==> src/rtl/mem_arb_pkg.sv <==
// Shared types for the two-requester memory arbiter.
// Ownership states and the width of the burst counter.
package mem_arb_pkg;

    typedef enum logic [1:0] {
        IDLE,
        OWN0,
        OWN1
    } arb_state_t;

    localparam int BURST_CNT_W = 8;

endpackage

==> src/rtl/mem_arbiter.sv <==
// Arbitrates an accelerator cache (port 0) and a host controller (port 1) onto one
// synchronous-RAM port with zero-cycle grants and a per-owner burst limit.
module mem_arbiter
    import mem_arb_pkg::*;
#(
    parameter int ADDR_WIDTH = 16,
    parameter int DATA_WIDTH = 32,
    parameter int MAX_BURST  = 8
) (
    input  logic                  clk,
    input  logic                  rst,
    input  logic                  req0,
    input  logic                  we0,
    input  logic [ADDR_WIDTH-1:0] addr0,
    input  logic [DATA_WIDTH-1:0] wdata0,
    input  logic                  req1,
    input  logic                  we1,
    input  logic [ADDR_WIDTH-1:0] addr1,
    input  logic [DATA_WIDTH-1:0] wdata1,
    output logic                  gnt0,
    output logic                  gnt1,
    output logic                  rvalid0,
    output logic [DATA_WIDTH-1:0] rdata0,
    output logic                  rvalid1,
    output logic [DATA_WIDTH-1:0] rdata1,
    output logic                  mem_en,
    output logic                  mem_we,
    output logic [ADDR_WIDTH-1:0] mem_addr,
    output logic [DATA_WIDTH-1:0] mem_di,
    input  logic [DATA_WIDTH-1:0] mem_do
);

    localparam logic [BURST_CNT_W-1:0] BURST_LIMIT = BURST_CNT_W'(MAX_BURST);

    arb_state_t             state, state_next;
    logic                   last_owner;
    logic [BURST_CNT_W-1:0] burst_cnt;
    logic                   burst_done;
    logic                   pick0, pick1;
    logic                   rvalid0_p1, rvalid1_p1;

    function automatic logic [BURST_CNT_W-1:0] sat_inc(input logic [BURST_CNT_W-1:0] cnt);
        return (cnt >= BURST_LIMIT) ? BURST_LIMIT : cnt + 1'b1;
    endfunction

    assign burst_done = (burst_cnt >= BURST_LIMIT);

    // The owner yields only once its burst is spent and the other side is waiting.
    always_comb begin
        pick0 = 1'b0;
        pick1 = 1'b0;
        unique case (state)
            OWN0: begin
                if (req0 && !(burst_done && req1)) pick0 = 1'b1;
                else if (req1)                     pick1 = 1'b1;
            end
            OWN1: begin
                if (req1 && !(burst_done && req0)) pick1 = 1'b1;
                else if (req0)                     pick0 = 1'b1;
            end
            default: begin
                if (req0 && req1) begin
                    pick0 = last_owner;
                    pick1 = !last_owner;
                end else begin
                    pick0 = req0;
                    pick1 = req1;
                end
            end
        endcase
    end

    assign gnt0 = pick0 && !rst;
    assign gnt1 = pick1 && !rst;

    always_comb begin
        state_next = IDLE;
        if (gnt0)      state_next = OWN0;
        else if (gnt1) state_next = OWN1;
    end

    always_comb begin
        mem_en   = 1'b0;
        mem_we   = 1'b0;
        mem_addr = '0;
        mem_di   = '0;
        if (gnt0) begin
            mem_en   = 1'b1;
            mem_we   = we0;
            mem_addr = addr0;
            mem_di   = wdata0;
        end else if (gnt1) begin
            mem_en   = 1'b1;
            mem_we   = we1;
            mem_addr = addr1;
            mem_di   = wdata1;
        end
    end

    // Stage p1: read data returns from the RAM one cycle after the grant.
    always_ff @(posedge clk or posedge rst) begin
        if (rst) begin
            state      <= IDLE;
            last_owner <= 1'b1;
            burst_cnt  <= '0;
            rvalid0_p1 <= 1'b0;
            rvalid1_p1 <= 1'b0;
        end else begin
            state      <= state_next;
            rvalid0_p1 <= gnt0 && !we0;
            rvalid1_p1 <= gnt1 && !we1;
            if (gnt0 || gnt1) last_owner <= gnt1;
            // The new owner's first granted cycle already counts toward its burst.
            if (!(gnt0 || gnt1))
                burst_cnt <= '0;
            else if ((gnt0 && state == OWN0) || (gnt1 && state == OWN1))
                burst_cnt <= sat_inc(burst_cnt);
            else
                burst_cnt <= BURST_CNT_W'(1);
        end
    end

    assign rvalid0 = rvalid0_p1;
    assign rvalid1 = rvalid1_p1;
    assign rdata0  = mem_do;
    assign rdata1  = mem_do;

endmodule

==> config.mk <==
export PLATFORM = ihp-sg13g2
export DESIGN_NAME = mem_arbiter
export DESIGN_NICKNAME = d
export VERILOG_FILES = /design/src/rtl/mem_arb_pkg.sv /design/src/rtl/mem_arbiter.sv
export SDC_FILE = /design/constraint.sdc
export NUM_CORES = 1
export LEC_CHECK = 0
export ABC_CLOCK_PERIOD_IN_PS = 1900
export BUFFER_PORTS_ARGS = -buffer_cell sg13g2_buf_2
export CORE_AREA = 35 35 146 121
export DETAILED_ROUTE_END_ITERATION = 8
export DIE_AREA = 0 0 181 156
export PLACE_DENSITY = 0.87
export SYNTH_ARGS = -nofsm -noshare
export SYNTH_HDL_FRONTEND = slang
export SYNTH_SLANG_ARGS = --single-unit
export TNS_END_PERCENT = 20
==> constraint.sdc <==
create_clock -name clk -period 1.9 [get_ports clk]
set_input_delay 0.19 -clock clk [delete_from_list [all_inputs] [get_ports clk]]
set_output_delay 0.19 -clock clk [all_outputs]
set_load 0.05 [all_outputs]
# Word-level counts from Yosys, hierarchy flattened
# Index checks and enable logic that the tools add are counted.
# word_totals
reg_bits	13
inputBits	134
out_inout_bits	118
word_cells	51
# classes
addsub	1
n_lt_le_gt_ge	1
n_eq_ne	2
mux	23
n_reduce_logical	19
# op_table
op	count
32-bit two-way mux	2
16-bit two-way mux	2
8-bit two-way mux	3
1-bit two-way mux	12
1-bit logical AND	11
8-bit by 1-bit adder with 8-bit output, second input constant	1
8-bit by 4-bit >= comparator with 1-bit output, second input constant	1
1-bit zero test	6
2-bit two-way mux	2
1-bit case mux with 2 select lines	2
2-bit by 1-bit == test with 1-bit output, second input constant	1
2-bit == test, second input constant	1
1-bit logical OR	2

# Logic depth before layout (Yosys ltp)
# Gate-level depths: netlist of run 1.
# depth
word_depth	11
depth_mapped	7
ltp_nobuf	4

# Least setup slack after synthesis of run 1
# OpenSTA, ideal clock, no wires.
# synth_timing
kind	flip-flop to flip-flop
startpoint	register state[1]
endpoint	register state[0]
setup_ns	0.250
t_arrival_ns	1.076
required_time_ns	1.650
setup_slack_ns	0.574
path_stages_with_launch	7
n_path_buf	2
period_less_slack_ns	1.326
cell_sequence	dfrbpq_1 mux2_1 nand3_1 buf_8 buf_16 nand3_1 nor2_1
# synth_between
elab_chain_len	4
elab_cells_between_ends	5
cone_classes	eq/ne: 2; mux: 2; reduce/logical: 1
# synth_lines
element	line	text
start: declaration	mem_arbiter.sv:35	arb_state_t state, state_next;
start signal: assignment	mem_arbiter.sv:109	state <= state_next;
2-bit == test / 2-bit by 1-bit == test with 1-bit output (equally long branches)	mem_arbiter.sv:52	unique case (state)
1-bit case mux with 2 select lines (*)	mem_arbiter.sv:52	
1-bit logical AND (*)	mem_arbiter.sv:73	assign gnt0 = pick0 && !rst;
net gnt0	mem_arbiter.sv:20	output logic gnt0,
2-bit two-way mux (*)	mem_arbiter.sv:78	if (gnt0) state_next = OWN0;
# Mark *: on every way through the listed nets, which the timed path passes. The rest lies on a longest branch.
# A chain may end at the register's enable or synchronous reset.

# Worst setup path in the final report of run 1
# layout_timing
startpoint	register state[1]
endpoint	output port mem_di[19]
# layout_between
elab_chain_len	5
elab_cells_between_ends	8
cone_classes	eq/ne: 2; mux: 4; reduce/logical: 2
# layout_lines
element	line	text
2-bit == test / 2-bit by 1-bit == test with 1-bit output (equally long branches)	mem_arbiter.sv:52	
1-bit case mux with 2 select lines	mem_arbiter.sv:52	
1-bit logical AND	mem_arbiter.sv:74	assign gnt1 = pick1 && !rst;
32-bit two-way mux	mem_arbiter.sv:92	end else if (gnt1) begin
32-bit two-way mux (*)	mem_arbiter.sv:87	if (gnt0) begin
end: declaration	mem_arbiter.sv:29	output logic [DATA_WIDTH-1:0] mem_di,
# Every way passes the cells marked *; elsewhere a longest branch is shown, timed or not.

==> summary.md, run 1 <==
STA puts the critical path data required time at 1710 ps. The number of buffers added on ports works out to 155. The top fanout value on the critical path is 8, and the final setup skew is 0.639 ps. For hold timing, the worst endpoint is rvalid0$_DFF_PP0_.

The analysis attributes to cell leakage a power of 313 nW. The logs give 1480 ps for the data arrival time of the critical path and 170 ps for the clock network latency to the later pin of the worst-skew pair. The die covers 28200 um2.

STA classifies the critical path endpoint as an output pin. Cell area after layout: 4470 um2. TritonCTS built the clock tree. The number of antenna violations at the first check in global routing was 0. Commonest non-fill, non-tap cell in the layout: buf_2. The worst path meets setup with 228 ps of slack. After detailed routing, the average wire length per cell comes to 31.0 um. Traced cell by cell, the critical path runs through mux2_1 -> nor3_1 -> or3_1 -> buf_2 -> buf_1 -> o21ai_1 -> buf_2. For the total count of hold-check failures in the final report, the log shows 0. The most critical setup path has its startpoint at state[1]$_DFF_PP0_. The top-level I/O count was 252; the total of cells resized after clock tree synthesis was 0. When the netlist entered floorplanning its net count stood at 484. Row generation in the floorplan step produced 22 rows. The worst-path cell with the longest stage delay is dfrbpq_1. The chip width works out to 181 um. STA classifies the critical path startpoint as a register. The share of the clock period used by the worst path after layout was 88.0%. Once placement finished, the instance area stood at 4420 um2. The height of the chip was 156 um; the pin count of the biggest net entering global routing was 9. The flow inserted 0 tap cells. The run gives 0 as the max-capacitance violation count. The cell count of the worst reg-to-reg path was 6. For the violation count after the first detailed-route iteration, the log shows 148.

The tools report the sequential fraction of the synthesis area as 12.0%. The root buffer cell chosen for the clock tree is buf_4. The tools report the length of routed Metal4 wiring as 83 um. Counting tap cells, the placed design contains a total of 458 instances.

In this run the standard cell core region covers 9220 um2. The first detailed-routing pass took 4 iterations. The maximum level of the CTS H-tree was 1. The tools report the residual overflow from global routing as 0. For this block, the via count after detailed routing is 2571. Setup violations remaining at the end of the flow were counted as 0.

The number of fill cells was 621. The cell occurring most often along the worst timing path is buf_2. The worst setup path is of the register to output pin kind.

The startpoint identified for the worst hold timing path is we0. Summing all flip-flop and latch instances after layout gives 441 um2. In the layout the commonest cells are 157 x buf_2, 57 x nand2_1, 52 x nand4_1. Synthesis instantiated 25 different standard cells from the library. The total clock buffers created by CTS was 3; the post-synthesis instance area was 3660 um2. The congestion estimate from routability-driven global placement came to 0.627.

The largest single stage delay on the critical path is 250 ps. The wire-length estimate of the detail-placed layout is 12800 um. The tools report the endpoint of the worst-slack reg-to-reg timing path as rvalid0$_DFF_PP0_. The worst-case IR drop observed on VDD is 4.04 mV. For the number of antenna-violating nets in the routed design, the log shows 0.

The worst register-to-register path has a setup slack of 690 ps. For the max-slew violation count, the log shows 0. The repair_antennas step left the layout with diodes totalling 0.

The tools report the worst slack after detailed placement as 408 ps. The total of hold buffers inserted after clock tree synthesis came out at 0. In this run the deepest clock path goes through 2 buffers. Buffers added to address setup during post-CTS repair amount to 0.

The number of remaining DRC errors is 0. The run finished with clean final reports. In this run the critical register-to-register path is launched from state[1]$_DFF_PP0_.

The peak clock frequency supported by timing is 0.598 GHz, and the synthesis-stage register bit count is 9. The post-route Metal2 wirelength is 7160 um, and the total of warnings raised by yosys is 1. After detailed routing, the number of vias per cell comes to 5.56. The post-synthesis instance total is 350, and the final net count is 597. Area overhead of the layout relative to synthesis: 22.0%. The post-synthesis average cell area is 10.5 um2, and the overall global routing resource usage is 6.19%. The first-pass GRT wire length was 19600 um. For the final routed database, the setup TNS stands at 0 ps. The worst slew margin relative to its limit came out at 90.2%.

Wire segments on Metal3 add up to 7050 um in the final route. The initial utilization of the core area, before any placement, comes to 39.7%. The actual slew at the worst max-slew pin works out to 245 ps.

Setup repair after global routing left no endpoint under its margin. The share of final-layout standard cells stronger than drive strength 1 is 34.8%, and the combined area of the multi-input logic cells is 2150 um2. The logs give 0 for the number of max-fanout violations in the final report and 9 for the number of clock sinks. The worst hold path belongs to the class primary input to register. For this block, the routed nets add up to 14300 um of wire. Power per cell area: 194 nW/um2. The logs give 2611 for the number of global-route vias before repair and 462 for the filler-free cell count of the finished design.

Subtracting the final worst setup slack from the clock period gives 1670 ps. The cell depth of the worst min-delay path is 2. The clock-pin slew on the worst setup and hold paths came out at 40 ps.
## kinds of logic after synthesis
group	count (synthesis)	synth area share [%]
multiplexers	1	0.495
AO/OA/AOI/OAI	56	14.0
AND/OR/NAND/NOR	176	43.5
XOR/XNOR	2	0.792
flip-flops	9	12.0
buffers and inverters	106	29.2
## power by group
group / internal (W) / switching [W]
combinational: 0.000174 / 0.000316
sequential: 0.000267 / 0.00000591
clock: 0.0000595 / 0.0000457
total: 0.000501 / 0.000367
## metal layers
metal   vias to the layer above  part of all wire [%]  global-route usage, %
Metal1                     1354                     -                      -
Metal5                        -                 0.028                      0
Metal4                        2                  0.58                 0.0157
Metal3                       20                    49                   11.1
Metal2                     1195                    50                   14.0
## through the flow
| step | power, W | hold WS, ps | util, % |
|---|---|---|---|
| 6_report | 0.000869 | 145 | 48.5 |
| 5_1_grt | 0.000907 | 140 | 48.5 |
| 4_1_cts | 0.000871 | 143 | 48.5 |
| 3_5_place_dp | 0.000767 | 310 | 48.0 |
| 3_3_place_gp | 0.000756 | 300 | 48.0 |
| 2_1_floorplan | 0.000764 | 246 | - |
## registers in the layout (all words and copies together) (netlist names)
register	count
rvalid0	1
state	2
rvalid1	1
burst_cnt	4
last_owner	1
## Yosys cell counts (all sizes together)
cell type	instances	share of area, %
xnor2	1	0.40
nand3	5	1.2
or2	1	0.25
nand2b	1	0.25
nor3	3	0.94
and2	2	0.50
xor2	1	0.40
mux2	1	0.50
nor2	4	0.79
a21oi	4	0.99
or3	1	0.35
a221oi	1	0.40
nor2b	49	12
inv	6	0.89
nor4	1	0.30
nand4	52	15
buf	100	28
o21ai	51	13
dfrbpq	9	12
nand2	57	11
## worst max-delay path by stage
stage / end / slack [ps]
floorplan: state[0]$_DFF_PP0_ / 570
global placement: mem_di[30] / 450
detailed placement: mem_di[23] / 410
CTS: mem_di[23] / 220
global route: mem_di[23] / 100
finish: mem_di[19] / 230
## layout make-up
class | instances | area share [%]
clock buffers | 3 | 0.974
multi-input cells | 235 | 48.2
flip-flops and latches | 9 | 9.86
clock inverters | 1 | 0.122
repair buffers | 208 | 40.1
inverters | 6 | 0.731
## critical path: cells and delay by family, from the launching register on
family | cells | cell delay, ps
AND/OR/NAND/NOR | 2 | 280
multiplexers | 1 | 200
flip-flops | 1 | 250
buffers and inverters | 3 | 480
AO/OA/AOI/OAI | 1 | 110
Power figures use the tool's default switching activity.
==> run 2, diff against run 1 <==
- BUFFER_PORTS_ARGS: -buffer_cell sg13g2_buf_2 -> default
- CORE_AREA: 35 35 146 121 -> 35 35 134 113
- DIE_AREA: 0 0 181 156 -> 0 0 169 148
- DONT_BUFFER_PORTS: default -> 1
- PLACE_DENSITY: 0.87 -> default
==> run 2 against run 1 <==
  * Critical path type unchanged
  * Via count decreased by 15%
  * Largest power group unchanged
  * Hold slack worse by 71 ps
  * Critical endpoint is now mem_di[31]
  * Routed wire length fell by 11%
  * Core utilization fell by 1.7 points
  * Die area shrank 11%
  * Highest routed layer is now Metal4
  * Power shrank 13%
  * Sequential share of layout area up 3.4 points
  * Sequential power hardly changed
  * Cell count fell by 26%
==> summary.md, run 2 (synthesis gave the netlist of run 1 again) <==
The clock-pin slew on the worst setup and hold paths is 40 ps (about the same). The post-route setup TNS was 0 ps (unchanged); the max-capacitance violation count was 0 (unchanged). The maximum root-to-sink buffer count is 2 (unchanged), and the half-perimeter wire length after detailed placement is 11100 um (-13%). The top-level I/O count is 252 (unchanged).

The final critical-path required period is 1710 ps (+40.9 ps). The number of antenna violations at the first check in global routing was 0 (unchanged). The tools report the first-pass GRT wire length as 17100 um (-13%). The logs give 0 (unchanged) for the number of remaining DRC errors and 25000 um2 (-11%) for the die area. The number of buffers inserted by post-CTS setup repair was 0 (unchanged); the site row count was 19 (-14%).

Number of diodes: 0 (unchanged). The tools report the detailed-route via count as 2186 (-15%). The actual slew at the worst max-slew pin came out at 452 ps (+207 ps). For the final net count, the log shows 475 (-20%).

The depth of the critical timing path with buffers and inverters included works out to 8 (+1). The number of flip-flops under the largest register name was 4 (unchanged). Maximum cell stage delay along the critical path: 240 ps (about the same). The count of endpoints failing setup in the final report is 0 (unchanged), and the max-slew violation count is 0 (unchanged). In this design, the largest share of critical-path delay is due to buffers and inverters. The run gives 82.0% (-8.3 points) as the worst slew margin relative to its limit. TritonCTS built the clock tree. The violation count after the first detailed-route iteration is 173 (+17%), and the data arrival time of the critical path is 1520 ps (+40 ps). The number of buffers added on ports was 0 (-100%). The height of the chip came out at 148 um (-5.1%).

In the final layout, the registers with the most flip-flops are burst_cnt x4, state x2. The worst setup path is of the register to output pin kind. The critical path goes through mux2_1 -> nand3_1 -> buf_1 -> buf_2 -> buf_1 -> nand4_1 -> o21ai_1 -> buf_2. The run gives 0 (unchanged) as the number of max-fanout violations in the final report. The worst register-to-register path begins at state[1]$_DFF_PP0_. The top fanout value on the critical path is 8 (unchanged).

The worst setup path endpoint is mem_di[31]. The residual overflow from global routing is 0 (unchanged), and the number of global-route vias before repair is 2161 (-17%). The tools report the peak clock frequency supported by timing as 0.584 GHz (-2.4%). The library cell used most frequently in the layout, excluding fill and tap cells, is buf_1. Inserted tap cell count: 0 (unchanged).

STA classifies the critical path startpoint as a register. The chip width was 169 um (-6.6%). The average wire per cell in the routed design was 37.3 um (+20%); the power per cell area was 226 nW/um2 (+16%).

The final setup skew is 3.10 ps (+2.46 ps), and the maximum level of the CTS H-tree is 1 (unchanged). The post-layout utilization of the core came out at 46.8% (-1.7 points). Share of final-layout standard cells stronger than drive strength 1: 5.29% (-30 points). The flow ran to the end, and the final reports show no timing, DRC or antenna violations.

The run gives 6.27% (+0.071 points) as the overall global routing resource usage. The run gives 51.6% (+12 points) as the starting utilization of the core area. The global placer's final weighted congestion was 0.612 (-2.3%).

The detailed-routing iteration count for the pre-antenna-repair pass was 4 (unchanged). The tools report the clock root buffer as buf_4. The number of clock sinks came out at 9 (unchanged). The start point of the critical path was state[1]$_DFF_PP0_.

The peak supply drop is 3.43 mV (-15%). Compared with the post-synthesis result, the final layout area differs by -9.21%. The worst register-to-register path ends at last_owner$_DFFE_PP1P_. The cell count of the worst reg-to-reg path is 5 (-1). Number of antenna-violating nets in the routed design: 0 (unchanged). Setup slack of the most critical reg-to-reg path: 850 ps (+160 ps). The min-delay analysis places its worst path in the category primary input to register. The number of buffer and inverter instances along the worst setup path is 4 (+1). For the required arrival time at the worst endpoint, the log shows 1710 ps (about the same). The endpoint kind of the worst setup timing path was an output pin. The total count of hold-check failures in the final report is 0 (unchanged), and the total of cells resized after clock tree synthesis is 0 (unchanged). The share of the clock period used by the worst path after layout came out at 90.2% (+2.2 points). The worst-path cell with the longest stage delay is dfrbpq_1. The routed via count divided by cell count is 6.43 (+16%).

The total of hold buffers inserted after clock tree synthesis is 0 (unchanged). The total clock buffers created by CTS came out at 3 (unchanged). The total wire length after detailed routing is 12700 um (-11%). The pin count of the biggest net entering global routing is 60 (+51), and the core footprint is 7100 um2 (-23%). burst_cnt holds more flip-flops than any other register.

In the layout the commonest cells are 72 x buf_1, 57 x nand2_1, 52 x nand4_1. The tools report the clock network latency to the later pin of the worst-skew pair as 170 ps (about the same). The static leakage came out at 243 nW (-22%). Setup repair after global routing left no endpoint under its margin.
==> run 2: worst min path at each step <==
stage | cells after the start | startpoint | endpoint | slack, ps
after floorplan | 1 | we1 | rvalid1$_DFF_PP0_ | 250
after global placement | 1 | we1 | rvalid1$_DFF_PP0_ | 250
after detailed placement | 1 | we1 | rvalid1$_DFF_PP0_ | 250
after CTS | 1 | we0 | rvalid0$_DFF_PP0_ | 70
after global routing | 1 | we0 | rvalid0$_DFF_PP0_ | 60
final | 1 | we0 | rvalid0$_DFF_PP0_ | 70
==> run 2: stage by stage <==
| step | hold WS, ps | cells | setup WS [ps] | power [W] | area [um2] |
|---|---|---|---|---|---|
| after floorplan | 246 | 350 | 574 | 0.000764 | 3660 |
| after global placement | 248 | 335 | 380 | 0.000643 | 3270 |
| after detailed placement | 250 | 336 | 308 | 0.000652 | 3270 |
| after CTS | 70.1 | 340 | 126 | 0.000755 | 3320 |
| after global routing | 64.3 | 340 | 45.3 | 0.000786 | 3330 |
| final | 74.1 | 340 | 187 | 0.000751 | 3330 |
==> run 2: report_power, final <==
group / internal, W / total (W) / switching [W]
Sequential: 0.000267 / 0.000276 / 0.00000881
Combinational: 0.000103 / 0.000372 / 0.000269
Clock: 0.0000594 / 0.000103 / 0.0000435
==> run 2: layout make-up <==
cell class              instances  area [um2]
repair buffers                 86         650
flip-flops and latches          9         441
fillers                       470        3780
inverters                       6        32.7
multi-input cells             235        2150
clock buffers                   3        43.5
clock inverters                 1        5.44
==> run 2: layer usage <==
layer / global-route usage (%) / share of wire (%) / vias up / wire (um)
Metal4: 0.335 / 1.9 / 0 / 246
Metal1: - / - / 1108 / -
Metal2: 13.8 / 48 / 1009 / 6120
Metal3: 11.2 / 50 / 69 / 6300
Metal5: 0 / 0 / - / 0
==> run 3, diff against run 2 <==
==> constraint.sdc (replaced) <==
create_clock -name clk -period 1.9 [get_ports clk]
set_input_delay 0.095 -clock clk [delete_from_list [all_inputs] [get_ports clk]]
set_output_delay 0.095 -clock clk [all_outputs]
set_load 0.05 [all_outputs]
==> run 3 against run 2 <==
  * The run now ends with hold timing unresolved
  * Combinational power fell by 1%
  * Power fell by 0.24%
  * Register-to-register slack worse by 130 ps
  * Clock power barely moved
  * Core utilization unchanged
  * Die area unchanged
  * Global-route usage decreased by 0.082 points
  * Non-clock buffer count is 1 higher
  * First-iteration DRC count grew 2.3%
  * Critical path depth down 1
==> summary.md, run 3 (synthesis gave the netlist of run 1 again) <==
The flow ran to the end, but the final reports show violations. The checks that failed: hold timing. The worst hold slack was -2.39 ps (-76.5 ps).

The share of final-layout standard cells stronger than drive strength 1 was 1.17% (-4.1 points). The run gives 0 (unchanged) as the max-capacitance violation count. Top-level I/O count: 252 (unchanged). The run gives 25000 um2 (unchanged) as the die area. The tools report the required arrival time at the worst endpoint as 1800 ps (+90 ps). Leaving out fill and tap cells, the most frequent cells in the layout are 85 x buf_1, 57 x nand2_1, 52 x nand4_1. The setup slack of the most critical reg-to-reg path is 720 ps (-130 ps). The chip width was 169 um (unchanged); the overall power consumption was 0.000749 W (-0.24%). The cell count of the worst reg-to-reg path works out to 5 (unchanged). The starting utilization of the core area came out at 51.6% (unchanged). The placed standard-cell area came out at 3240 um2 (-0.94%). The tools report the static leakage as 243 nW (-0.15%). The height of the chip is 148 um (unchanged). For the data arrival time of the critical path, the log shows 1570 ps (+50 ps).

The number of diodes was 0 (unchanged); the number of global-route vias before repair was 2139 (-1.0%). The inserted tap cell count came out at 0 (unchanged). The number of remaining DRC errors came out at 0 (unchanged). The tools report the maximum level of the CTS H-tree as 1 (unchanged). The startpoint identified for the worst hold timing path is rst. The cell area after layout was 3330 um2 (unchanged). The post-layout utilization of the core is 46.8% (unchanged), and the first-pass GRT wire length is 16800 um (-1.4%). The top fanout value on the critical path is 8 (unchanged). The library cell used most frequently in the layout, excluding fill and tap cells, is buf_1. Number of buffers added on ports: 0 (unchanged). The largest registers in the layout are burst_cnt x4, state x2.

Area overhead of the layout relative to synthesis: -9.21% (unchanged). The startpoint identified for the worst register-to-register timing path is state[1]$_DFF_PP0_. Final critical-path setup slack: 231 ps (+44.4 ps). The total count of hold-check failures in the final report is 1 (+1), and the violation count after the first detailed-route iteration is 177 (+2.3%).

The final setup skew came out at 2.89 ps (-0.216 ps). Endpoint kind of the worst setup timing path: an output pin. The worst register-to-register path ends at last_owner$_DFFE_PP1P_. Setup repair after global routing left no endpoint under its margin.

For the residual overflow from global routing, the log shows 0 (unchanged). The actual slew at the worst max-slew pin is 454 ps (+2.08 ps), and the final net count is 476 (+0.21%). The core footprint was 7100 um2 (unchanged). The worst setup path is launched from a register. The power per cell area came out at 225 nW/um2 (-0.24%).

The tree is rooted in a buf_4. The run gives 9 (unchanged) as the number of clock sinks. Number of antenna-violating nets in the routed design: 0 (unchanged).

The logs give 2189 (+0.14%) for the detailed-route via count and 10900 um (-1.9%) for the half-perimeter wire length after detailed placement. The total wire length after detailed routing was 12500 um (-1.3%); the number of flip-flops under the largest register name was 4 (unchanged). The average wire per cell in the routed design came out at 36.7 um (-1.5%). The tightest min-delay check is of the primary input to register type. The overall global routing resource usage is 6.18% (-0.082 points). The register with the most flip-flops in the final layout is burst_cnt. The tools report the post-route setup TNS as 0 ps (unchanged).

The run gives 4 (unchanged) as the detailed-routing iteration count for the pre-antenna-repair pass. The number of antenna violations at the first check in global routing is 0 (unchanged), and the final critical-path required period is 1670 ps (-44.4 ps). The max-slew violation count was 0 (unchanged). The peak supply drop was 2.60 mV (-24%).

The tools report the clock network latency to the later pin of the worst-skew pair as 170 ps (about the same). The total clock buffers created by CTS is 3 (unchanged). The total of cells resized after clock tree synthesis is 0 (unchanged), and the peak clock frequency supported by timing is 0.599 GHz (+2.7%). The critical path is of the register to output pin type. The share of the clock period used by the worst path after layout is 87.8% (-2.3 points), and the cell depth of the worst min-delay path is 1 (unchanged). Worst slack after detailed placement: 425 ps (+117 ps). The worst slew margin relative to its limit came out at 81.9% (-0.083 points). The routed via count divided by cell count was 6.42 (-0.16%).

The global placer's final weighted congestion is 0.617 (+0.83%). The clock-pin slew on the worst setup and hold paths came out at 40 ps (about the same). Pin count of the biggest net entering global routing: 60 (unchanged). The run gives 0 (unchanged) as the count of endpoints failing setup in the final report. The number of max-fanout violations in the final report was 0 (unchanged); the site row count was 19 (unchanged). The worst hold endpoint is burst_cnt[3]$_DFF_PP0_. Maximum root-to-sink buffer count: 2 (unchanged).

TritonCTS built the clock tree.
-- run 3: cell count changes in the layout (fill, tap and decap cells not counted), sizes merged --
cell         before  now
dlygate4sd3       0    2
buf              89   88
-- run 3: critical path: stages (launching register included) --
cell and delay, ps:
dfrbpq_1 250, mux2_1 200, nand3_1 90, buf_1 190, buf_1 210, nand4_1 160
o21ai_1 60, buf_1 230
-- run 3: where the power goes --
part / total (W) / switching, W / internal (W)
combinational: 0.000368 / 0.000267 / 0.000100
clock: 0.000105 / 0.0000457 / 0.0000595
sequential: 0.000276 / 0.00000923 / 0.000267
-- run 3: layer usage --
metal | wire (um) | up-vias | global-route usage [%]
Metal1 | - | 1115 | -
Metal2 | 5960 | 997 | 13.3
Metal4 | 195 | 2 | 0.335
Metal5 | 5 | - | 0
Metal3 | 6350 | 75 | 11.3
-- run 3: worst max path at each step --
stage / slack [ps] / to / from
after floorplan: 570 / state[0]$_DFF_PP0_ / state[1]$_DFF_PP0_
after global placement: 510 / mem_di[9] / state[1]$_DFF_PP0_
after detailed placement: 420 / mem_di[12] / state[1]$_DFF_PP0_
after CTS: 220 / mem_di[12] / state[1]$_DFF_PP0_
after global routing: 90 / mem_di[17] / state[1]$_DFF_PP0_
final: 230 / mem_di[14] / state[1]$_DFF_PP0_
-- run 3: what timing repair did --
item,4_1_cts,5_1_grt
hold endpoints to repair,2,0
setup buffers,0,0
hold buffers,2,0
-- run 3: cell type report --
| type | instances | area [um2] |
|---|---|---|
| clock buffer | 3 | 43.5 |
| inverter | 6 | 32.7 |
| fill | 467 | 3780 |
| timing repair buffer | 87 | 650 |
| multi-input combinational | 235 | 2150 |
| sequential | 9 | 441 |
| clock inverter | 1 | 5.44 |
-- run 3: per-stage QoR --
| stage | hold slack (ps) | instances |
|---|---|---|
| final | -2.39 | 341 |
| after global routing | 50.5 | 341 |
| after CTS | 10.5 | 341 |
| after detailed placement | 154 | 335 |
| after global placement | 154 | 335 |
| after floorplan | 151 | 350 |
